Note: the PDK is modified. The flow below ran on ASAP7 with modified .lib files, in which the cells' delays, pin capacitances and power were randomly rescaled. The results are therefore not those of the original ASAP7. The other PDK files (.lef, .gds, wire RC) are unchanged.

**src/rtl/uart_segment_sequencer.sv**
```systemverilog
// rtl/uart_segment_sequencer.sv - change-triggered UART segment strobe sequencer
// Synchronises demod status, captures it on change and issues one-hot segment strobes on slow ticks.
module uart_segment_sequencer #(
   parameter int NUM_CH  = 2,
   parameter int NUM_SEG = 2,
   parameter int CLK_DIV = 5000,
   localparam int SEG_W  = (NUM_SEG > 1) ? $clog2(NUM_SEG) : 1
) (
   input  logic               clk,
   input  logic               rst,
   input  logic               busy,
   input  logic [NUM_CH-1:0]  demod,
   output logic [NUM_SEG-1:0] transmit,
   output logic [NUM_CH-1:0]  snapshot,
   output logic [SEG_W-1:0]   seg_idx,
   output logic               active,
   output logic               pending
);

   localparam int CNT_W = $clog2(CLK_DIV);

   typedef enum logic [1:0] {
      IDLE,
      ISSUE,
      WAIT
   } state_t;

   state_t             state_q;
   state_t             state_d;
   logic [CNT_W-1:0]   cnt;
   logic               tick;
   logic [NUM_CH-1:0]  sync_q;
   logic [NUM_CH-1:0]  demod_s;
   logic [NUM_CH-1:0]  snap_d;
   logic [SEG_W-1:0]   idx_d;
   logic [NUM_SEG-1:0] tx_q;
   logic [NUM_SEG-1:0] tx_d;

   always_ff @(posedge clk) begin
      if (rst) begin
         sync_q  <= '0;
         demod_s <= '0;
      end else begin
         sync_q  <= demod;
         demod_s <= sync_q;
      end
   end

   assign tick = (cnt == CNT_W'(CLK_DIV - 1));

   always_ff @(posedge clk) begin
      if (rst || tick) begin
         cnt <= '0;
      end else begin
         cnt <= cnt + 1'b1;
      end
   end

   always_comb begin
      state_d = state_q;
      snap_d  = snapshot;
      idx_d   = seg_idx;
      tx_d    = '0;
      if (tick) begin
         case (state_q)
            IDLE: begin
               if (demod_s != snapshot) begin
                  snap_d  = demod_s;
                  idx_d   = '0;
                  state_d = ISSUE;
               end
            end
            ISSUE: begin
               if (!busy) begin
                  tx_d    = NUM_SEG'(1) << seg_idx;
                  state_d = WAIT;
               end
            end
            WAIT: begin
               if (seg_idx == SEG_W'(NUM_SEG - 1)) begin
                  state_d = IDLE;
               end else begin
                  idx_d   = seg_idx + 1'b1;
                  state_d = ISSUE;
               end
            end
            default: state_d = IDLE;
         endcase
      end
   end

   always_ff @(posedge clk) begin
      if (rst) begin
         state_q  <= IDLE;
         snapshot <= '0;
         seg_idx  <= '0;
         tx_q     <= '0;
      end else begin
         state_q  <= state_d;
         snapshot <= snap_d;
         seg_idx  <= idx_d;
         tx_q     <= tx_d;
      end
   end

   // Masking with rst keeps a strobe from overlapping a reset cycle.
   assign transmit = rst ? '0 : tx_q;
   assign active   = (state_q != IDLE);
   assign pending  = active && (demod_s != snapshot);

endmodule

```
**config.mk**
```make
export PLATFORM = asap7
export DESIGN_NAME = uart_segment_sequencer
export DESIGN_NICKNAME = d
export VERILOG_FILES = /design/src/rtl/uart_segment_sequencer.sv
export SDC_FILE = /design/constraint.sdc
export NUM_CORES = 1
export LEC_CHECK = 0
export BC_NLDM_LIB_FILES = /design/modified/asap7sc7p5t_AO_RVT_FF_nldm_211120.lib /design/modified/asap7sc7p5t_INVBUF_RVT_FF_nldm_220122.lib /design/modified/asap7sc7p5t_OA_RVT_FF_nldm_211120.lib /design/modified/asap7sc7p5t_SIMPLE_RVT_FF_nldm_211120.lib /design/modified/asap7sc7p5t_SEQ_RVT_FF_nldm_220123.lib
export BUFFER_PORTS_ARGS = -buffer_cell BUFx2_ASAP7_75t_R
export CAP_MARGIN = 5
export CORE_MARGIN = 1
export CORE_UTILIZATION = 57
export CORNER = BC
export DETAILED_ROUTE_END_ITERATION = 12
export PLACE_DENSITY_LB_ADDON = 0.15
export SLEW_MARGIN = 20
export SYNTH_ARGS = -nofsm -noshare
export SYNTH_HDL_FRONTEND = slang
export SYNTH_SLANG_ARGS = --single-unit
```
**constraint.sdc**
```tcl
# times in ps, capacitances in fF
create_clock -name clk -period 245 [get_ports clk]
set_clock_uncertainty 10 [all_clocks]
set_input_delay 36.75 -clock clk [delete_from_list [all_inputs] [get_ports clk]]
set_output_delay 36.75 -clock clk [all_outputs]
set_load 2 [all_outputs]
```
**asap7_excerpts/config.mk**
```make
# From asap7/config.mk (excerpt)
# A value set with ?= is a default, which the design's own settings replace.
export DONT_USE_CELLS          = *x1p*_ASAP7* *xp*_ASAP7*
export DONT_USE_CELLS          += SDF* ICG*
export MIN_ROUTING_LAYER       ?= M2
export MIN_CLK_ROUTING_LAYER   ?= M4
export MAX_ROUTING_LAYER       ?= M7
```
**asap7_excerpts/tech.lef**
```lef
# From asap7/lef/asap7_tech_1x_201209.lef (excerpt)
LAYER M2
  TYPE ROUTING ;
  DIRECTION HORIZONTAL ;
  WIDTH 0.018 ;
  PITCH 0.045 0.036 ;
END M2
LAYER M3
  TYPE ROUTING ;
  DIRECTION VERTICAL ;
  PITCH 0.036 ;
  WIDTH 0.018 ;
END M3
LAYER M4
  TYPE ROUTING ;
  DIRECTION HORIZONTAL ;
  PITCH 0.048 ;
  WIDTH 0.024 ;
END M4
LAYER M5
  TYPE ROUTING ;
  DIRECTION VERTICAL ;
  PITCH 0.048 ;
  WIDTH 0.024 ;
END M5
LAYER M6
  TYPE ROUTING ;
  DIRECTION HORIZONTAL ;
  PITCH 0.064 ;
  WIDTH 0.032 ;
END M6
LAYER M7
  TYPE ROUTING ;
  DIRECTION VERTICAL ;
  PITCH 0.064 ;
  WIDTH 0.032 ;
  TYPE ROUTING ;
  DIRECTION VERTICAL ;
END M7
# From asap7/lef/asap7sc7p5t_28_R_1x_220121a.lef (excerpt)
SITE asap7sc7p5t
  CLASS CORE ;
  SIZE 0.054 BY 0.270 ;
END asap7sc7p5t
```
**asap7_excerpts/setRC.tcl**
```tcl
# From asap7/setRC.tcl (excerpt)
# Resistance in kohm and capacitance in fF, per um of wire. Final timing uses extracted values instead.
set_layer_rc -layer M2 -resistance 4.62311E-02 -capacitance 1.84542E-01
set_layer_rc -layer M3 -resistance 3.63251E-02 -capacitance 1.53955E-01
set_layer_rc -layer M4 -resistance 2.03083E-02 -capacitance 1.89434E-01
set_layer_rc -layer M5 -resistance 1.93005E-02 -capacitance 1.71593E-01
set_layer_rc -layer M6 -resistance 1.18619E-02 -capacitance 1.76146E-01
set_layer_rc -layer M7 -resistance 1.25311E-02 -capacitance 1.47030E-01
set_wire_rc -signal -resistance 3.23151E-02 -capacitance 1.73323E-01
set_wire_rc -clock -resistance 5.13971E-02 -capacitance 1.44549E-01
```
**asap7_excerpts/modified/cells.lib**
```liberty
/* modified .lib (not the original values) */
/* An excerpt, not the whole library; the values are the modified ones that the flow read. Cells:
   for some kinds of gate, the type with the most instances after synthesis of run 1. Some cells of
   the worst setup path after layout of run 1 are included. Some of that path's arcs have their
   delay table, with only the index points near the path's slews and loads. The other tables are
   samples, cut to their first index points. All files have the units and conditions of the first.
   Other cells, attributes and tables are omitted. */
/* /design/modified/asap7sc7p5t_AO_RVT_FF_nldm_211120.lib (modified) */
library (asap7sc7p5t_AO_RVT_FF_nldm_211120) {
  delay_model : table_lookup;
  capacitive_load_unit (1,ff);
  leakage_power_unit : "1pW";
  time_unit : "1ps";
  voltage_unit : "1V";
  input_threshold_pct_fall : 50;
  input_threshold_pct_rise : 50;
  nom_voltage : 0.77;
  output_threshold_pct_fall : 50;
  output_threshold_pct_rise : 50;
  slew_lower_threshold_pct_fall : 10;
  slew_lower_threshold_pct_rise : 10;
  slew_upper_threshold_pct_fall : 90;
  slew_upper_threshold_pct_rise : 90;
  lu_table_template (delay_template_7x7_x1) {
    variable_1 : input_net_transition;
    variable_2 : total_output_net_capacitance;
  }
  cell (AOI211x1_ASAP7_75t_R) {
    area : 0.17496;
    leakage_power () {
      value : 143.776;
    }
    pin (Y) {
      direction : output;
      function : "(!A1 * !B * !C) + (!A2 * !B * !C)";
      max_capacitance : 46.08;
      timing () {
        related_pin : "A1";
        timing_sense : negative_unate;
        timing_type : combinational;
        cell_rise (delay_template_7x7_x1) {
          index_1 ("5, 10, 20");
          index_2 ("0.72, 1.44");
          values ( \
            "11.937, 15.3538", \
            "13.24, 16.6724", \
            "15.1627, 18.8461" \
          );
        }
      }
    }
    pin (A1) {
      direction : input;
      capacitance : 0.961558;
      rise_capacitance : 0.952455;
      fall_capacitance : 0.961558;
    }
    pin (A2) {
      direction : input;
      capacitance : 1.04685;
      rise_capacitance : 1.03025;
      fall_capacitance : 1.04685;
    }
    pin (B) {
      direction : input;
      capacitance : 1.02383;
      rise_capacitance : 1.0067;
      fall_capacitance : 1.02383;
    }
    pin (C) {
      direction : input;
      capacitance : 1.11266;
      rise_capacitance : 1.11266;
      fall_capacitance : 1.11093;
    }
  }
}
/* /design/modified/asap7sc7p5t_INVBUF_RVT_FF_nldm_220122.lib (modified) */
library (asap7sc7p5t_INVBUF_RVT_FF_nldm_211120) {
  lu_table_template (delay_template_7x7_x1) {
    variable_1 : input_net_transition;
    variable_2 : total_output_net_capacitance;
  }
  cell (BUFx2_ASAP7_75t_R) {
    area : 0.0729;
    leakage_power () {
      value : 126.989;
    }
    pin (Y) {
      direction : output;
      function : "A";
      max_capacitance : 92.16;
      timing () {
        related_pin : "A";
        timing_sense : positive_unate;
        timing_type : combinational;
        cell_rise (delay_template_7x7_x1) {
          index_1 ("5, 10");
          index_2 ("1.44, 2.88");
          values ( \
            "13.603, 16.0545", \
            "15.2375, 17.6828" \
          );
        }
      }
    }
    pin (A) {
      direction : input;
      capacitance : 0.669369;
      rise_capacitance : 0.669369;
      fall_capacitance : 0.668979;
    }
  }
  cell (INVx1_ASAP7_75t_R) {
    area : 0.04374;
    leakage_power () {
      value : 54.7952;
    }
    pin (Y) {
      direction : output;
      function : "!A";
      max_capacitance : 46.08;
      timing () {
        related_pin : "A";
        timing_sense : negative_unate;
        timing_type : combinational;
        cell_rise (delay_template_7x7_x1) {
          index_1 ("5, 10, 20");
          index_2 ("0.72, 1.44");
          values ( \
            "6.07471, 8.38454", \
            "7.80342, 10.3514", \
            "10.2499, 13.6344" \
          );
        }
      }
    }
    pin (A) {
      direction : input;
      capacitance : 0.936691;
      rise_capacitance : 0.936639;
      fall_capacitance : 0.936691;
    }
  }
}
/* /design/modified/asap7sc7p5t_OA_RVT_FF_nldm_211120.lib (modified) */
library (asap7sc7p5t_OA_RVT_FF_nldm_211120) {
  lu_table_template (delay_template_7x7_x1) {
    variable_1 : input_net_transition;
    variable_2 : total_output_net_capacitance;
  }
  cell (OAI21x1_ASAP7_75t_R) {
    area : 0.11664;
    leakage_power () {
      value : 181.318;
    }
    pin (Y) {
      direction : output;
      function : "(!A1 * !A2) + (!B)";
      max_capacitance : 46.08;
      timing () {
        related_pin : "A1";
        timing_sense : negative_unate;
        timing_type : combinational;
        cell_rise (delay_template_7x7_x1) {
          index_1 ("5, 10");
          index_2 ("0.72, 1.44");
          values ( \
            "7.77658, 9.73084", \
            "9.31211, 11.2357" \
          );
        }
      }
    }
    pin (A1) {
      direction : input;
      capacitance : 1.71011;
      rise_capacitance : 1.71011;
      fall_capacitance : 1.69039;
    }
    pin (A2) {
      direction : input;
      capacitance : 1.48891;
      rise_capacitance : 1.4871;
      fall_capacitance : 1.48891;
    }
    pin (B) {
      direction : input;
      capacitance : 1.90287;
      rise_capacitance : 1.90201;
      fall_capacitance : 1.90287;
    }
  }
}
/* /design/modified/asap7sc7p5t_SIMPLE_RVT_FF_nldm_211120.lib (modified) */
library (asap7sc7p5t_SIMPLE_RVT_FF_nldm_250407) {
  lu_table_template (delay_template_7x7) {
    variable_1 : input_net_transition;
    variable_2 : total_output_net_capacitance;
  }
  power_lut_template (power_template_7x7) {
    variable_1 : input_transition_time;
    variable_2 : total_output_net_capacitance;
  }
  cell (AND2x2_ASAP7_75t_R) {
    area : 0.08748;
    pin (Y) {
      direction : output;
      function : "(A * B)";
      max_capacitance : 92.16;
      timing () {
        related_pin : "B";
        timing_sense : positive_unate;
        timing_type : combinational;
        cell_rise (delay_template_7x7) {
          index_1 ("5, 10");
          index_2 ("1.44, 2.88, 5.76");
          values ( \
            "11.4966, 13.4806, 16.8919", \
            "12.6458, 14.6212, 18.0431" \
          );
        }
      }
    }
    pin (A) {
      direction : input;
      capacitance : 0.723875;
      rise_capacitance : 0.723875;
      fall_capacitance : 0.709422;
    }
    pin (B) {
      direction : input;
      capacitance : 0.738574;
      rise_capacitance : 0.737458;
      fall_capacitance : 0.738574;
    }
  }
  cell (AND3x1_ASAP7_75t_R) {
    area : 0.08748;
    cell_leakage_power : 159.271;
    leakage_power () {
      value : 159.271;
    }
    pin (Y) {
      direction : output;
      function : "(A * B * C)";
      max_capacitance : 46.08;
      internal_power () {
        related_pin : "C";
        rise_power (power_template_7x7) {
          index_1 ("5, 10, 20");
          index_2 ("0.72, 1.44, 2.88");
          values ( \
            "0.441792, 0.45379, 0.468268", \
            "0.428765, 0.440634, 0.455156", \
            "0.416679, 0.424443, 0.43738" \
          );
        }
      }
    }
    pin (A) {
      direction : input;
      capacitance : 0.836252;
      rise_capacitance : 0.8351;
      fall_capacitance : 0.836252;
    }
    pin (B) {
      direction : input;
      capacitance : 0.783932;
      rise_capacitance : 0.783932;
      fall_capacitance : 0.769633;
    }
    pin (C) {
      direction : input;
      capacitance : 0.826134;
      rise_capacitance : 0.826134;
      fall_capacitance : 0.810852;
    }
  }
  cell (NAND2x1_ASAP7_75t_R) {
    area : 0.08748;
    cell_leakage_power : 201.543;
    leakage_power () {
      value : 201.543;
    }
    pin (Y) {
      direction : output;
      function : "(!A) + (!B)";
      max_capacitance : 46.08;
      timing () {
        related_pin : "A";
        timing_sense : negative_unate;
        timing_type : combinational;
        cell_rise (delay_template_7x7) {
          index_1 ("5, 10, 20");
          index_2 ("0.72, 1.44");
          values ( \
            "5.42846, 6.83004", \
            "6.57579, 7.98574", \
            "8.60601, 10.2836" \
          );
        }
      }
      internal_power () {
        related_pin : "B";
        rise_power (power_template_7x7) {
          index_1 ("5, 10, 20");
          index_2 ("0.72, 1.44");
          values ( \
            "0.238273, 0.260509", \
            "0.217319, 0.236611", \
            "0.209911, 0.221452" \
          );
        }
      }
    }
    pin (A) {
      direction : input;
      capacitance : 1.2732;
      rise_capacitance : 1.2732;
      fall_capacitance : 1.23347;
    }
    pin (B) {
      direction : input;
      capacitance : 1.27505;
      rise_capacitance : 1.27315;
      fall_capacitance : 1.27505;
    }
  }
  cell (NOR2x1_ASAP7_75t_R) {
    area : 0.08748;
    cell_leakage_power : 72.0205;
    leakage_power () {
      value : 72.0205;
    }
    pin (Y) {
      direction : output;
      function : "(!A * !B)";
      max_capacitance : 46.08;
      timing () {
        related_pin : "A";
        timing_sense : negative_unate;
        timing_type : combinational;
        cell_rise (delay_template_7x7) {
          index_1 ("5, 10, 20");
          index_2 ("0.72, 1.44, 2.88");
          values ( \
            "4.87375, 6.23068, 8.88466", \
            "5.74918, 7.14942, 9.81667", \
            "6.87701, 8.54648, 11.5102" \
          );
        }
      }
    }
    pin (A) {
      direction : input;
      capacitance : 1.1657;
      rise_capacitance : 1.12644;
      fall_capacitance : 1.1657;
    }
    pin (B) {
      direction : input;
      capacitance : 1.18148;
      rise_capacitance : 1.18148;
      fall_capacitance : 1.17939;
    }
  }
  cell (OR3x1_ASAP7_75t_R) {
    area : 0.08748;
    cell_leakage_power : 104.842;
    leakage_power () {
      value : 104.842;
    }
    pin (Y) {
      direction : output;
      function : "(A) + (B) + (C)";
      max_capacitance : 46.08;
    }
    pin (A) {
      direction : input;
      capacitance : 0.895562;
      rise_capacitance : 0.895562;
      fall_capacitance : 0.89388;
    }
    pin (B) {
      direction : input;
      capacitance : 0.840066;
      rise_capacitance : 0.824;
      fall_capacitance : 0.840066;
    }
    pin (C) {
      direction : input;
      capacitance : 0.885387;
      rise_capacitance : 0.867433;
      fall_capacitance : 0.885387;
    }
  }
  cell (OR5x1_ASAP7_75t_R) {
    area : 0.11664;
    pin (Y) {
      direction : output;
      function : "(A) + (B) + (C) + (D) + (E)";
      max_capacitance : 46.08;
      timing () {
        related_pin : "D";
        timing_sense : positive_unate;
        timing_type : combinational;
        cell_fall (delay_template_7x7) {
          index_1 ("20, 40");
          index_2 ("1.44, 2.88");
          values ( \
            "41.5598, 47.369", \
            "44.7452, 50.5865" \
          );
        }
      }
    }
    pin (A) {
      direction : input;
      capacitance : 0.777256;
      rise_capacitance : 0.777256;
      fall_capacitance : 0.774647;
    }
    pin (B) {
      direction : input;
      capacitance : 0.715795;
      rise_capacitance : 0.700185;
      fall_capacitance : 0.715795;
    }
    pin (C) {
      direction : input;
      capacitance : 0.713049;
      rise_capacitance : 0.696682;
      fall_capacitance : 0.713049;
    }
    pin (D) {
      direction : input;
      capacitance : 0.713606;
      rise_capacitance : 0.695967;
      fall_capacitance : 0.713606;
    }
    pin (E) {
      direction : input;
      capacitance : 0.769459;
      rise_capacitance : 0.750697;
      fall_capacitance : 0.769459;
    }
  }
  cell (OR5x2_ASAP7_75t_R) {
    area : 0.13122;
    pin (Y) {
      direction : output;
      function : "(A) + (B) + (C) + (D) + (E)";
      max_capacitance : 92.16;
      timing () {
        related_pin : "E";
        timing_sense : positive_unate;
        timing_type : combinational;
        cell_fall (delay_template_7x7) {
          index_1 ("10, 20, 40");
          index_2 ("2.88, 5.76, 11.52");
          values ( \
            "48.8294, 55.2925, 65.738", \
            "50.4542, 56.924, 67.3675", \
            "53.2162, 59.6878, 70.1365" \
          );
        }
      }
    }
    pin (A) {
      direction : input;
      capacitance : 0.77715;
      rise_capacitance : 0.77715;
      fall_capacitance : 0.775094;
    }
    pin (B) {
      direction : input;
      capacitance : 0.715884;
      rise_capacitance : 0.700311;
      fall_capacitance : 0.715884;
    }
    pin (C) {
      direction : input;
      capacitance : 0.713159;
      rise_capacitance : 0.69664;
      fall_capacitance : 0.713159;
    }
    pin (D) {
      direction : input;
      capacitance : 0.712989;
      rise_capacitance : 0.695444;
      fall_capacitance : 0.712989;
    }
    pin (E) {
      direction : input;
      capacitance : 0.770492;
      rise_capacitance : 0.751938;
      fall_capacitance : 0.770492;
    }
  }
  cell (XNOR2x2_ASAP7_75t_R) {
    area : 0.16038;
    cell_leakage_power : 325.71;
    leakage_power () {
      value : 325.71;
    }
    pin (Y) {
      direction : output;
      function : "(A * B) + (!A * !B)";
      max_capacitance : 92.16;
    }
    pin (A) {
      direction : input;
      capacitance : 1.52596;
      rise_capacitance : 1.51692;
      fall_capacitance : 1.52596;
    }
    pin (B) {
      direction : input;
      capacitance : 1.43022;
      rise_capacitance : 1.43022;
      fall_capacitance : 1.29469;
    }
  }
  cell (XOR2x2_ASAP7_75t_R) {
    area : 0.16038;
    pin (Y) {
      direction : output;
      function : "(A * !B) + (!A * B)";
      max_capacitance : 92.16;
      timing () {
        related_pin : "B";
        timing_sense : non_unate;
        timing_type : combinational;
        cell_rise (delay_template_7x7) {
          index_1 ("20, 40");
          index_2 ("1.44, 2.88");
          values ( \
            "25.2335, 27.5684", \
            "29.1752, 31.4996" \
          );
        }
      }
    }
    pin (A) {
      direction : input;
      capacitance : 1.40411;
      rise_capacitance : 1.29539;
      fall_capacitance : 1.40411;
    }
    pin (B) {
      direction : input;
      capacitance : 1.52525;
      rise_capacitance : 1.52525;
      fall_capacitance : 1.51603;
    }
  }
}
/* /design/modified/asap7sc7p5t_SEQ_RVT_FF_nldm_220123.lib (modified) */
library (asap7sc7p5t_SEQ_RVT_FF_nldm_220123) {
  lu_table_template (delay_template_7x7) {
    variable_1 : input_net_transition;
    variable_2 : total_output_net_capacitance;
  }
  power_lut_template (passive_power_template_7x1) {
    variable_1 : input_transition_time;
  }
  cell (DFFHQNx1_ASAP7_75t_R) {
    area : 0.2916;
    leakage_power () {
      value : 236.596;
    }
    pin (QN) {
      direction : output;
      function : "IQN";
      max_capacitance : 46.08;
      timing () {
        related_pin : "CLK";
        timing_sense : non_unate;
        timing_type : rising_edge;
        cell_fall (delay_template_7x7) {
          index_1 ("20, 40, 80");
          index_2 ("2.88, 5.76");
          values ( \
            "46.721, 55.7601", \
            "50.7193, 59.7582", \
            "55.9934, 65.0404" \
          );
        }
      }
    }
    pin (CLK) {
      direction : input;
      capacitance : 0.52201;
      rise_capacitance : 0.517449;
      fall_capacitance : 0.52201;
      internal_power () {
        when : "(!D * !QN)";
        fall_power (passive_power_template_7x1) {
          index_1 ("5, 10");
          values ( \
            "0.810231, 0.803691" \
          );
        }
      }
    }
    pin (D) {
      direction : input;
      capacitance : 0.62135;
      rise_capacitance : 0.62135;
      fall_capacitance : 0.619256;
    }
    ff (IQN,IQNN) {
      clocked_on : "CLK";
      next_state : "!D";
    }
  }
}
```
The following results are with the modified .lib, not the original.
# Word level (Yosys, flattened, before mapping)
# Index checks and enable logic that the tools add are counted.
[word_totals] regBits=24 in_bits=5 output_inout_bits=7 wordCells=35
[op_classes] n_addsub=2 n_eq_ne=6 shifts=1 muxes=8 n_bitwise=2 reduce_logical=9
[op_table] cell="13-bit by 1-bit adder with 13-bit output, second input constant" n=1
[op_table] cell="13-bit == test, second input constant" n=1
[op_table] cell="3-bit AND reduction" n=3
[op_table] cell="2-bit 2-to-1 mux" n=3
[op_table] cell="2-bit one-hot mux with 3 select lines" n=1
[op_table] cell="2-bit inequality test, second input constant" n=2
[op_table] cell="2-bit nonzero test" n=2
[op_table] cell="4-bit OR reduction" n=1
[op_table] cell="1-bit 2-to-1 mux" n=3
[op_table] cell="2-bit by 1-bit == test with 1-bit output, second input constant" n=1
[op_table] cell="2-bit == test, second input constant" n=1
[op_table] cell="2-bit logical NOT" n=1
[op_table] cell="2-bit inequality test" n=1
[op_table] cell="1-bit NOT" n=2
[op_table] cell="1-bit one-hot mux with 2 select lines" n=1
[op_table] cell="1-bit by 1-bit << shifter with 2-bit output, first input constant" n=1
[op_table] cell="1-bit adder, second input constant" n=1
[op_table] cell="1-bit logical AND" n=1
[op_table] cell="1-bit logical OR" n=1

# Logic depth before layout (Yosys ltp)
# Gate-level depths: netlist of run 1.
[logic_depth] word_depth=3 depth_mapped=6 depth_no_buf=4

# Least setup slack after synthesis of run 1
# No wires, ideal clock.
[synth_path] kind="register -> register" from="register cnt[1]" to="register cnt[11]" setup_time_ps=15.2 arrival_ps=202.7 required_time_ps=219.8 slack_ps=17.1 stages_incl_launch_ff=6 path_buffers=1 synth_period_minus_slack_ps=227.9 cell_sequence="DFFHQNx1 > OR5x1 > BUFx3 > OR5x2 > XOR2x2 > AND2x2"
[synth_via] elab_chain_len=2 elab_cells_between_ends=3 cone_classes="1 x add/sub; 1 x eq/ne; 1 x reduce/logical"
[synth_rtl] element="start: declaration" line="30" source="logic [CNT_W-1:0] cnt;"
[synth_rtl] element="start signal: assignment" line="55" source="cnt <= cnt + 1'b1;"
[synth_rtl] element="parallel branches: the longest is 2 deep, another holds 13-bit by 1-bit adder with 13-bit output"
# Several ways; the timed one is not identified.
# A chain may end at the register's enable or synchronous reset.

# Worst setup path in the final report of run 1
[layout_path] from="register cnt[2]" to="register cnt[11]"
# The elaborated chain is that of the path after synthesis.

# The excerpt's cells in the synthesized netlist of run 1
[synth_cell_usage] lib_cell="DFFHQNx1" n=24 total_area_um2=6.998
[synth_cell_usage] lib_cell="AND3x1" n=11 total_area_um2=0.962
[synth_cell_usage] lib_cell="NAND2x1" n=11 total_area_um2=0.962
[synth_cell_usage] lib_cell="INVx1" n=9 total_area_um2=0.394
[synth_cell_usage] lib_cell="AND2x2" n=8 total_area_um2=0.700
[synth_cell_usage] lib_cell="NOR2x1" n=5 total_area_um2=0.437
[synth_cell_usage] lib_cell="OR3x1" n=5 total_area_um2=0.437
[synth_cell_usage] lib_cell="AOI211x1" n=4 total_area_um2=0.700
[synth_cell_usage] lib_cell="BUFx2" n=3 total_area_um2=0.219
[synth_cell_usage] lib_cell="XNOR2x2" n=2 total_area_um2=0.321
[synth_cell_usage] lib_cell="XOR2x2" n=2 total_area_um2=0.321
[synth_cell_usage] lib_cell="OAI21x1" n=2 total_area_um2=0.233
[synth_cell_usage] lib_cell="OR5x1" n=2 total_area_um2=0.233
[synth_cell_usage] lib_cell="OR5x2" n=1 total_area_um2=0.131
[synth_cell_usage] lib_cell="other types (12)" n=24 total_area_um2=2.770
[synth_cell_usage] lib_cell="all cells" n=113 total_area_um2=15.819

# Cell delays on the worst setup path of the routed design of run 1
# Extracted parasitics: loads include the wires, and delays are computed at the effective capacitance, not at the whole load.
[layout_path_start] kind="register -> register" launch_clk_at_ps=39.4
[layout_path_arcs] lib_cell="DFFHQNx1" pins="CLK -> QN" edges="rise -> fall" wire_delay_in_ps=0.0 input_slew_ps=32.9 fanout=4 output_load_fF=5.36 cell_delay_ps=56.9
[layout_path_arcs] lib_cell="OR5x1" pins="D -> Y" edges="fall -> fall" wire_delay_in_ps=0.3 input_slew_ps=38.5 fanout=2 output_load_fF=1.76 cell_delay_ps=45.8
[layout_path_arcs] lib_cell="OR5x2" pins="E -> Y" edges="fall -> fall" wire_delay_in_ps=0.2 input_slew_ps=19.7 fanout=4 output_load_fF=5.07 cell_delay_ps=55.1
[layout_path_arcs] lib_cell="XOR2x2" pins="B -> Y" edges="fall -> rise" wire_delay_in_ps=0.4 input_slew_ps=28.4 fanout=1 output_load_fF=0.86 cell_delay_ps=25.9
[layout_path_arcs] lib_cell="AND2x2" pins="B -> Y" edges="rise -> rise" wire_delay_in_ps=0.1 input_slew_ps=6.8 fanout=1 output_load_fF=0.73 cell_delay_ps=10.9
[layout_path_end] arrival_ps=235.0 required_time_ps=266.5 slack_ps=31.5

The following results are with the modified .lib, not the original.
==> run metrics, run 1 <==
FF+latch count, synth 24; core box area 26.87 um^2; Clock Power Share 24.4%; Buf/Inv on CP 0; clock-pin slew on the worst setup and hold paths 33 ps; sequential power share roughly two thirds; R2R Setup Slk 31 ps; power per standard cell area about 14000 nW/um^2; all-layer global routing usage 5.425%; Syn Inst Count 113; Worst path max stage delay 57 ps; CTS H-Tree Depth 1; worst min path class input port to flip-flop; Final Critical Period ~210 ps; Max VDD drop between 0.006 and 0.007 V; Combinational Power Share between 7 and 8%; Seq/Total Area, Yosys ~44%; Reg2Reg Capture Point cnt[11]; hold depth 2; Post-Syn Area between 15 and 20 um^2; Hold Startpoint rst; wire per inst 1.293 um; port buffer count 11; drt first pass iters 2; effective utilization at floorplan 58.87%; RSZ-0062 raised after global routing no; layout overhead on the synthesized area 14.10%; Clock Sink Count 24; root buffer cell BUFx2; simple-gate area share of the yosys netlist a little under two fifths; Via Count 1007; crit start category flip-flop; Crit Path Category flip-flop to flip-flop; Syn Nets 118; HPWL after detailed placement 165.6 um; Sw Pwr 0.00005773 W; FP Rows 19; status finished, final reports clean; Warnings, synthesis 1; Int Pwr 0.0001879 W; WP data required 267 ps; first-pass GRT wire length 372 um; antenna-violating nets left 0; CTS tree built; final setup vio count 0; compound-gate portion of the synthesized area 8.664%; Tightest Pin Transition roughly 60 ps; io pins 12; Sw Ratio 23.50%; clk buf depth 2; GRT Residual Overflow 0; P_leak 19.24 nW; Die W between 7 and 8 um; XOR/XNOR Fraction of Synth Area 4.055%; final hold vios 0; setup TNS 0 ps; drt drc 0; Worst-Skew Late Latency about 40 ps; Max Cap Violations 0; Iter 0 DRT Violations 17; Max Slew Vio Count 0; r2r startpoint cnt[2]; delay-heaviest family, CP simple AND/OR/NAND/NOR gates; # diodes 0; GP Congestion 0.4793; CTS Buf Count 3; Placed Instances 161; critical-path cell list OR5x1 -> OR5x2 -> XOR2x2 -> AND2x2; mean area per synthesized cell 0.1400 um^2; relative slew slack 81.33%; post-synthesis adder-cell area fraction 0%; vias in the first global route 934; fraction of layout cells with a size suffix above 1 28.68%; Die Y 7.268 um; DRT Wirelength 216 um; r2r worst-path depth 4; Final nets 135; Critical Path Sink Type flip-flop; setup bufs post-CTS 0; die area between 50 and 60 um^2; cts repair resizes 0; Hold Path Sink demod_s[0]; largest family of logic cells by synthesized area simple AND/OR/NAND/NOR gates; CP arrival about 240 ps; final cycle utilization of the critical path around 87%; CTS Hold Bufs 2; critical path's slowest cell DFFHQNx1; count of cell types in the netlist 26; average via count per standard cell approximately 6.0; fmax 4.684 GHz; crit path max fanout 4; Finished Layout Cells 167; largest net degree at the start of global routing 15
worst max path at each step:
stage	depth (start not counted)	startpoint	end
after floorplan	5	cnt[1]	cnt[11]
after global placement	4	cnt[2]	cnt[11]
after detailed placement	4	cnt[2]	cnt[11]
after CTS	4	cnt[2]	cnt[11]
after global routing	4	cnt[2]	cnt[11]
final	4	cnt[2]	cnt[11]
metal layers:
layer	GRT usage [%]	part of all wire [%]	up-vias	routed length, um
M1	-	-	430	-
M2	12.88	44	537	95
M3	9.926	46	33	100
M4	3.006	6.9	7	15
M5	0.9136	2.3	0	5
M6	0	0	0	0
M7	0	0	-	0
state kept, by name (all words and copies together), names as in the netlist:
| register | cells |
|---|---|
| state_q | 2 |
| demod_s | 2 |
| sync_q | 2 |
| snapshot | 2 |
| tx_q | 2 |
| seg_idx | 1 |
| cnt | 13 |
worst reg2reg max path, stage by stage, from the launching register on:
cell and delay [ps]:
DFFHQNx1 57, OR5x1 46, OR5x2 55, XOR2x2 26, AND2x2 11
metrics by stage:
step	instance area, um^2	setup slack [ps]	util (%)	hold slack [ps]	power (W)
2_1_floorplan	15.82	17.06	-	20.94	0.0001884
3_3_place_gp	17.63	34.64	65.60	21.28	0.0001914
3_5_place_dp	17.63	32.93	65.60	21.67	0.0001915
4_1_cts	18.05	30.77	67.17	3.379	0.0002479
5_1_grt	18.05	26.76	67.17	2.826	0.0002520
6_report	18.05	31.49	67.17	4.683	0.0002456
cell families (layout without fill, tap and decap cells):
kind of cell / count (synthesis) / after routing
flops: 24 / 24
buf+inv: 14 / 30
simple gates: 61 / 61
xor+xnor: 4 / 4
compound gates: 10 / 10
cell usage after synthesis:
library cell	instances	share of area (%)
AND3x2	1	0.65
BUFx2	3	1.4
BUFx3	1	0.55
NAND2x1	11	6.1
OR4x1	3	1.9
OR5x2	1	0.83
OR5x1	2	1.5
OR2x2	2	1.1
DFFHQNx1	24	44
NOR2x1	5	2.8
NAND3x1	2	2.0
AO32x1	2	1.5
XOR2x2	2	2.0
NOR3x1	2	2.0
INVx1	9	2.5
AND4x1	4	2.6
OR3x1	5	2.8
AOI21x1	1	0.74
AND5x1	4	2.9
AND3x1	11	6.1
OAI21x1	2	1.5
AO21x1	1	0.55
AOI211x1	4	4.4
BUFx6f	1	0.92
XNOR2x2	2	2.0
AND2x2	8	4.4
cell usage in the layout (no fill, tap or decap), types with 3 or more instances in the layout:
cell	count
AND2x2	8
AND3x1	11
AND4x1	4
AND5x1	4
AOI211x1	4
BUFx2	16
BUFx3	4
DFFHQNx1	24
INVx1	9
NAND2x1	11
NOR2x1	5
OR3x1	5
OR4x1	3
power groups by stage:
stage / clock network [W] / registers (W) / logic [W]
floorplan: 0 / 0.000176 / 0.0000127
global placement: 0 / 0.000175 / 0.0000167
detailed placement: 0 / 0.000175 / 0.0000168
CTS: 0.0000621 / 0.000168 / 0.0000174
global route: 0.0000654 / 0.000169 / 0.0000180
finish: 0.0000599 / 0.000168 / 0.0000173
final cells by class:
cell class	count	area, um^2
Tap cell	38	1.108
Timing Repair Buffer	17	1.298
Inverter	9	0.3937
Clock inverter	1	0.05832
Clock buffer	3	0.2187
Sequential cell	24	6.998
Fill cell	156	8.821
Multi-Input combinational cell	75	7.975
No activity file was read; power rests on OpenSTA's default activity.
==> run 2, diff against run 1 <==
--- a/config.mk
+++ b/config.mk
@@ -5,14 +5,16 @@
 export SDC_FILE = /design/constraint.sdc
 export NUM_CORES = 1
 export LEC_CHECK = 0
+export ABC_AREA = 1
 export BC_NLDM_LIB_FILES = /design/modified/asap7sc7p5t_AO_RVT_FF_nldm_211120.lib /design/modified/asap7sc7p5t_INVBUF_RVT_FF_nldm_220122.lib /design/modified/asap7sc7p5t_OA_RVT_FF_nldm_211120.lib /design/modified/asap7sc7p5t_SIMPLE_RVT_FF_nldm_211120.lib /design/modified/asap7sc7p5t_SEQ_RVT_FF_nldm_220123.lib
 export BUFFER_PORTS_ARGS = -buffer_cell BUFx2_ASAP7_75t_R
 export CAP_MARGIN = 5
+export CORE_ASPECT_RATIO = 1.4
 export CORE_MARGIN = 1
-export CORE_UTILIZATION = 57
+export CORE_UTILIZATION = 58
 export CORNER = BC
 export DETAILED_ROUTE_END_ITERATION = 12
-export PLACE_DENSITY_LB_ADDON = 0.15
+export PLACE_DENSITY_LB_ADDON = 0.2
 export SLEW_MARGIN = 20
 export SYNTH_ARGS = -nofsm -noshare
 export SYNTH_HDL_FRONTEND = slang
The following results are with the modified .lib, not the original.
==> run metrics, run 2 <==
drt first pass iters 2 (unchanged); vias in the first global route 1022 (+9.4%); cts repair resizes 0 (unchanged); final setup vio count 0 (unchanged); GRT Residual Overflow 0 (unchanged); uppermost layer routed M5; Post-synth ARST share 0% (unchanged); worst min path class input port to flip-flop; wire per inst 1.196 um (-7.5%); Synth Flop Type DFFHQNx1; critical-path cell list AND2x2 -> INVx1 -> AND2x2 -> BUFx2; Via Count 968 (-3.9%); M2 Wirelength 79 um (-17%); largest net degree at the start of global routing 15 (unchanged); mean area per synthesized cell 0.1337 um^2 (-4.5%); RSZ-0062 raised after global routing no; CTS Buf Count 3 (unchanged); Reg with most FFs cnt; count of cell types in the netlist 21 (-19%); clk buf depth 2 (unchanged); Critical Path Sink Type output port; setup TNS 0 ps (unchanged); cell mode on critical path AND2x2; R2R Setup Slk 78 ps (+46 ps); Final Critical Period 210.6 ps (-2.894 ps); Warnings, synthesis 1 (unchanged); root buffer cell BUFx2; Crit Path Category flip-flop to output port; DRT Wirelength 232 um (+7.4%); max FFs per register 13 (unchanged); Max VDD drop 0.005032 V (-19%); effective utilization at floorplan 61.43% (+2.6 points); io pins 12 (unchanged); Post-Syn Area 17.51 um^2 (+11%); crit path max fanout 6 (+2); Die Y 8.500 um (+17%); crit start category flip-flop; Worst path max stage delay 58 ps (about the same); fmax 4.748 GHz (+1.4%); first-pass GRT wire length 406 um (+9.1%); P_leak 22.46 nW (+17%); setup bufs post-CTS 0 (unchanged); status finished, final reports clean; Synth area leader DFFHQNx1; GP Congestion 0.4636 (-3.3%); # diodes 0 (unchanged); Max Cap Violations 0 (unchanged); die area 56.47 um^2 (+6.9%); CTS Hold Bufs 2 (unchanged); critical path's slowest cell DFFHQNx1; power per standard cell area 12220 nW/um^2 (-10%); fillers 162 (+3.8%); Finished Layout Cells 194 (+16%); CTS tree built; CTS H-Tree Depth 1 (unchanged); Final nets 154 (+14%); fin util 70.38% (+3.2 points); M4 wire len 12 um (-20%); M3 wire length 133 um (+33%); relative slew slack 83.28% (+2.0 points); CP arrival 164 ps (-71 ps); core box area 28.50 um^2 (+6.1%); Worst-Skew Late Latency 40 ps (about the same); fraction of layout cells with a size suffix above 1 28.38% (-0.30 points); port buffer count 11 (unchanged); synth cell count leaders 29 x NOR2x1, 24 x DFFHQNx1, 23 x NAND2x1, 12 x INVx1, 7 x AND3x1; FP Rows 23 (+4); FF+latch count, synth 24 (unchanged); layout overhead on the synthesized area 14.57%; Die W 6.643 um (-8.6%); clock-pin slew on the worst setup and hold paths 33 ps (about the same); drt drc 0 (unchanged); Syn Nets 136 (+15%); synth top area cells DFFHQNx1 40%, NOR2x1 14%, NAND2x1 11%, NAND3x1 3.7%, AND3x1 3.5%; final hold vios 0 (unchanged); Placed Instances 187 (+16%); most frequent cells in the layout 29 x NOR2x1, 24 x DFFHQNx1, 23 x NAND2x1; final cycle utilization of the critical path 85.97% (-1.2 points); Iter 0 DRT Violations 8 (-9); Clock Sink Count 24 (unchanged); count leader, synth NOR2x1; Tightest Pin Transition 53.50 ps (-6.263 ps); HPWL after detailed placement 196 um (+18%); all-layer global routing usage 5.754% (+0.33 points); post-synth top area share 39.97% (-4.3 points); commonest non-fill, non-tap cell in the layout NOR2x1; Seq/Total Area, Yosys 39.97% (-4.3 points); average via count per standard cell 4.990 (-17%); Syn Inst Count 131 (+16%); Max Slew Vio Count 0 (unchanged); WP data required 198 ps (-68 ps); antenna-violating nets left 0 (unchanged)
-- run 2: cell types whose count changed after synthesis, sizes merged, moves of 4 or more --
cell | before | now
OR3 | 5 | 0
NAND2 | 11 | 26
AND5 | 4 | 0
INV | 9 | 14
AOI211 | 4 | 0
BUF | 5 | 1
NOR2 | 5 | 33
AND3 | 12 | 7
-- run 2: routing by layer --
| layer | vias to the layer above | GRT usage [%] |
|---|---|---|
| M4 | 7 | 1.608 |
| M7 | - | 0 |
| M2 | 503 | 9.959 |
| M3 | 26 | 13.91 |
| M5 | 0 | 2.012 |
| M6 | 0 | 0 |
| M1 | 432 | - |
-- run 2: stage by stage --
| stage | setup slack, ps | area, um^2 | total power (W) | hold slack, ps |
|---|---|---|---|---|
| after floorplan | 89.58 | 17.51 | 0.0001879 | 20.86 |
| after global placement | 82.61 | 19.57 | 0.0001899 | 21.29 |
| after detailed placement | 80.24 | 19.57 | 0.0001901 | 21.42 |
| after CTS | 33.83 | 19.99 | 0.0002463 | 0.3301 |
| after global routing | 28.39 | 20.06 | 0.0002507 | 5.185 |
| final | 34.38 | 20.06 | 0.0002451 | 5.882 |
-- run 2: power breakdown --
part	switching, W	internal [W]	total [W]	leakage, nW
Combinational	0.00000924	0.00000604	0.0000153	16.0
Sequential	0.00000359	0.000166	0.000169	6.17
Clock	0.0000464	0.0000143	0.0000607	0.245
-- run 2: final cells by class --
type                       instances  area [um^2]  share of cell area, %
timing repair buffer              14        1.021                  5.087
clock inverter                     1      0.05832                 0.2907
sequential                        24        6.998                  34.88
multi-input combinational         92        9.710                  48.40
inverter                          14       0.7144                  3.561
tap                               46        1.341                  6.686
clock buffer                       3       0.2187                  1.090
-- run 2: kinds of logic (layout without fill, tap and decap cells) --
| kind of cell | Yosys count | after routing | synth area share (%) |
|---|---|---|---|
| AO/OA/AOI/OAI | 3 | 3 | 1.749 |
| buffers and inverters | 15 | 32 | 4.580 |
| XOR/XNOR | 6 | 6 | 5.495 |
| AND/OR/NAND/NOR | 83 | 83 | 48.21 |
| flip-flops | 24 | 24 | 39.97 |
-- run 2: worst max-delay path: cells and delay by family, from the launching register on --
kind | cells | cell delay (ps)
flops | 1 | 58
simple gates | 2 | 39
buf+inv | 2 | 28
-- run 2: worst paths after layout --
path	from	end	depth (start not counted)
worst max-delay path	state_q[1]	pending	4
worst min-delay path	demod[1]	sync_q[1]	3
worst max register to register	cnt[0]	state_q[1]	6
worst min register to register	sync_q[1]	demod_s[1]	1
==> run 3, diff against run 2 <==
--- a/config.mk
+++ b/config.mk
@@ -5,14 +5,14 @@
 export SDC_FILE = /design/constraint.sdc
 export NUM_CORES = 1
 export LEC_CHECK = 0
-export ABC_AREA = 1
 export BC_NLDM_LIB_FILES = /design/modified/asap7sc7p5t_AO_RVT_FF_nldm_211120.lib /design/modified/asap7sc7p5t_INVBUF_RVT_FF_nldm_220122.lib /design/modified/asap7sc7p5t_OA_RVT_FF_nldm_211120.lib /design/modified/asap7sc7p5t_SIMPLE_RVT_FF_nldm_211120.lib /design/modified/asap7sc7p5t_SEQ_RVT_FF_nldm_220123.lib
 export BUFFER_PORTS_ARGS = -buffer_cell BUFx2_ASAP7_75t_R
 export CAP_MARGIN = 5
 export CORE_ASPECT_RATIO = 1.4
 export CORE_MARGIN = 1
-export CORE_UTILIZATION = 58
+export CORE_UTILIZATION = 57
 export CORNER = BC
+export CTS_CLUSTER_SIZE = 20
 export DETAILED_ROUTE_END_ITERATION = 12
 export PLACE_DENSITY_LB_ADDON = 0.2
 export SLEW_MARGIN = 20
The following results are with the modified .lib, not the original.
==> run metrics, run 3 (synthesized netlist as in run 1, its figures left out) <==
first-pass GRT wire length 401 um (-1.2%); final hold vios 0 (unchanged); average via count per standard cell 5.780 (+16%); Hold Path Sink demod_s[0]; final cycle utilization of the critical path 85.85% (-0.12 points); most frequent cells in the layout 24 x DFFHQNx1, 16 x BUFx2, 11 x NAND2x1, 11 x AND3x1, 9 x INVx1; multi-input logic area 7.975 um^2 (-18%); Clock Sink Count 24 (unchanged); HPWL after detailed placement 174.1 um (-11%); largest net degree at the start of global routing 14 (-1); Max VDD drop 0.005463 V (+8.6%); Final Critical Period 210.3 ps (-0.2863 ps); Worst path max stage delay 56 ps (-2 ps); Max Cap Violations 0 (unchanged); Final nets 135 (-12%); # diodes 0 (unchanged); Reg with most FFs cnt; CTS tree built; core box area 25.98 um^2 (-8.8%); die area 53.12 um^2 (-5.9%); sequential cell area 6.998 um^2 (unchanged); M4 wire len 7 um (-42%); drt drc 0 (unchanged); fin util 70.59% (+0.21 points); M3 wire length 124 um (-6.8%); P_leak 19.41 nW (-14%); io pins 12 (unchanged); fmax 4.754 GHz (+0.14%); r2r startpoint cnt[2]; Hold Startpoint rst; CTS Buf Count 3 (unchanged); clock-pin slew on the worst setup and hold paths 29 ps (-4 ps); R2R Setup Slk 35 ps (-43 ps); GP Congestion 0.4941 (+6.6%); layout overhead on the synthesized area 15.95%; effective utilization at floorplan 60.88% (-0.55 points); setup TNS 0 ps (unchanged); fraction of layout cells with a size suffix above 1 28.68% (+0.30 points); DRT Wirelength 227 um (-2.2%); critical path's slowest cell DFFHQNx1; crit start category flip-flop; antenna-violating nets left 0 (unchanged); Max Slew Vio Count 0 (unchanged); port buffer count 11 (unchanged); GRT Residual Overflow 0 (unchanged); RSZ-0062 raised after global routing no; drt first pass iters 4 (+2); wire per inst 1.312 um (+9.7%); crit path max fanout 4 (-2); M2 Wirelength 85 um (+7.6%); critical-path cell list OR5x1 -> OR5x2 -> XOR2x2 -> AND2x2; Crit Path Category flip-flop to flip-flop; Iter 0 DRT Violations 10 (+2); commonest non-fill, non-tap cell in the layout DFFHQNx1; cts repair resizes 0 (unchanged); relative slew slack 80.36% (-2.9 points); Die Y 8.233 um (-3.1%); FP Rows 22 (-4.3%); Critical Path Sink Type flip-flop; Via Count 1000 (+3.3%); CP arrival 232 ps (+68 ps); Die W 6.452 um (-2.9%); max FFs per register 13 (unchanged); Reg2Reg Capture Point cnt[11]; fillers 152 (-6.2%); Worst-Skew Late Latency 39 ps (about the same); worst min path class input port to flip-flop; clk buf depth 2 (unchanged); CTS H-Tree Depth 1 (unchanged); root buffer cell BUFx2; status finished, final reports clean; power per standard cell area 13980 nW/um^2 (+14%); Tightest Pin Transition 62.85 ps (+9.352 ps); final setup vio count 0 (unchanged); r2r worst-path depth 4 (-2); all-layer global routing usage 5.792% (+0.038 points); hold depth 2 (-1); WP data required 267 ps (+69 ps); vias in the first global route 1029 (+0.68%)
## run 3: cell types whose count changed in the layout (fill, tap and decap cells not counted), sizes merged, moves of 3 or more
cell / before / now
NOR2: 33 / 5
NAND2: 26 / 11
INV: 15 / 9
AND3: 7 / 12
OR3: 0 / 5
AND5: 0 / 4
AOI211: 0 / 4
BUF: 17 / 21
OR4: 0 / 3
OR5: 0 / 3
## run 3: report_power, final
part / leakage (nW) / total, W / switching [W] / internal (W)
Sequential: 6.17 / 0.000168 / 0.00000230 / 0.000166
Clock: 0.413 / 0.0000706 / 0.0000442 / 0.0000263
Combinational: 12.8 / 0.0000174 / 0.00000990 / 0.00000752
## run 3: metal layers
metal	vias to the layer above	global-route usage, %	part of all wire, %
M7	-	0	0
M2	532	11.21	37
M4	12	1.264	3.1
M3	26	12.85	55
M5	0	2.632	4.4
M1	430	-	-
M6	0	0	0
## run 3: worst max path at each step
stage,start,end,slack (ps),cells after the start
2_1_floorplan,cnt[1],cnt[11],17,5
3_3_place_gp,cnt[2],cnt[11],34,4
3_5_place_dp,cnt[2],cnt[11],33,4
4_1_cts,cnt[2],cnt[11],34,4
5_1_grt,cnt[2],cnt[11],30,4
6_report,cnt[2],cnt[11],35,4
## run 3: metrics by stage
step | setup WS [ps] | total power (W) | hold WS, ps | area (um^2) | cells
after floorplan | 17.06 | 0.0001884 | 20.94 | 15.82 | 113
after global placement | 33.98 | 0.0001914 | 21.16 | 17.80 | 167
after detailed placement | 33.34 | 0.0001917 | 21.63 | 17.80 | 167
after CTS | 33.57 | 0.0002575 | 6.702 | 18.34 | 173
after global routing | 29.75 | 0.0002617 | 6.072 | 18.34 | 173
final | 34.67 | 0.0002564 | 7.641 | 18.34 | 173
## run 3: repair_timing
| item | 4_1_cts | 5_1_grt |
|---|---|---|
| hold endpoints to repair | 2 | 0 |
| setup endpoints to repair | 0 | 0 |
| hold buffers | 2 | 0 |
| setup buffers | 0 | 0 |
## run 3: worst max-delay path, delay by kind of cell (launching register included)
kind             cells  cell delay (ps)
AND/OR/NAND/NOR      3              112
XOR/XNOR             1               26
flip-flops           1               56
## run 3: area by class of cell
type / count / area share, %
flip-flops and latches: 24 / 38.16
inverters: 9 / 2.146
repair buffers: 17 / 7.075
clock buffers: 4 / 2.146
well taps: 44 / 6.995
multi-input cells: 75 / 43.48
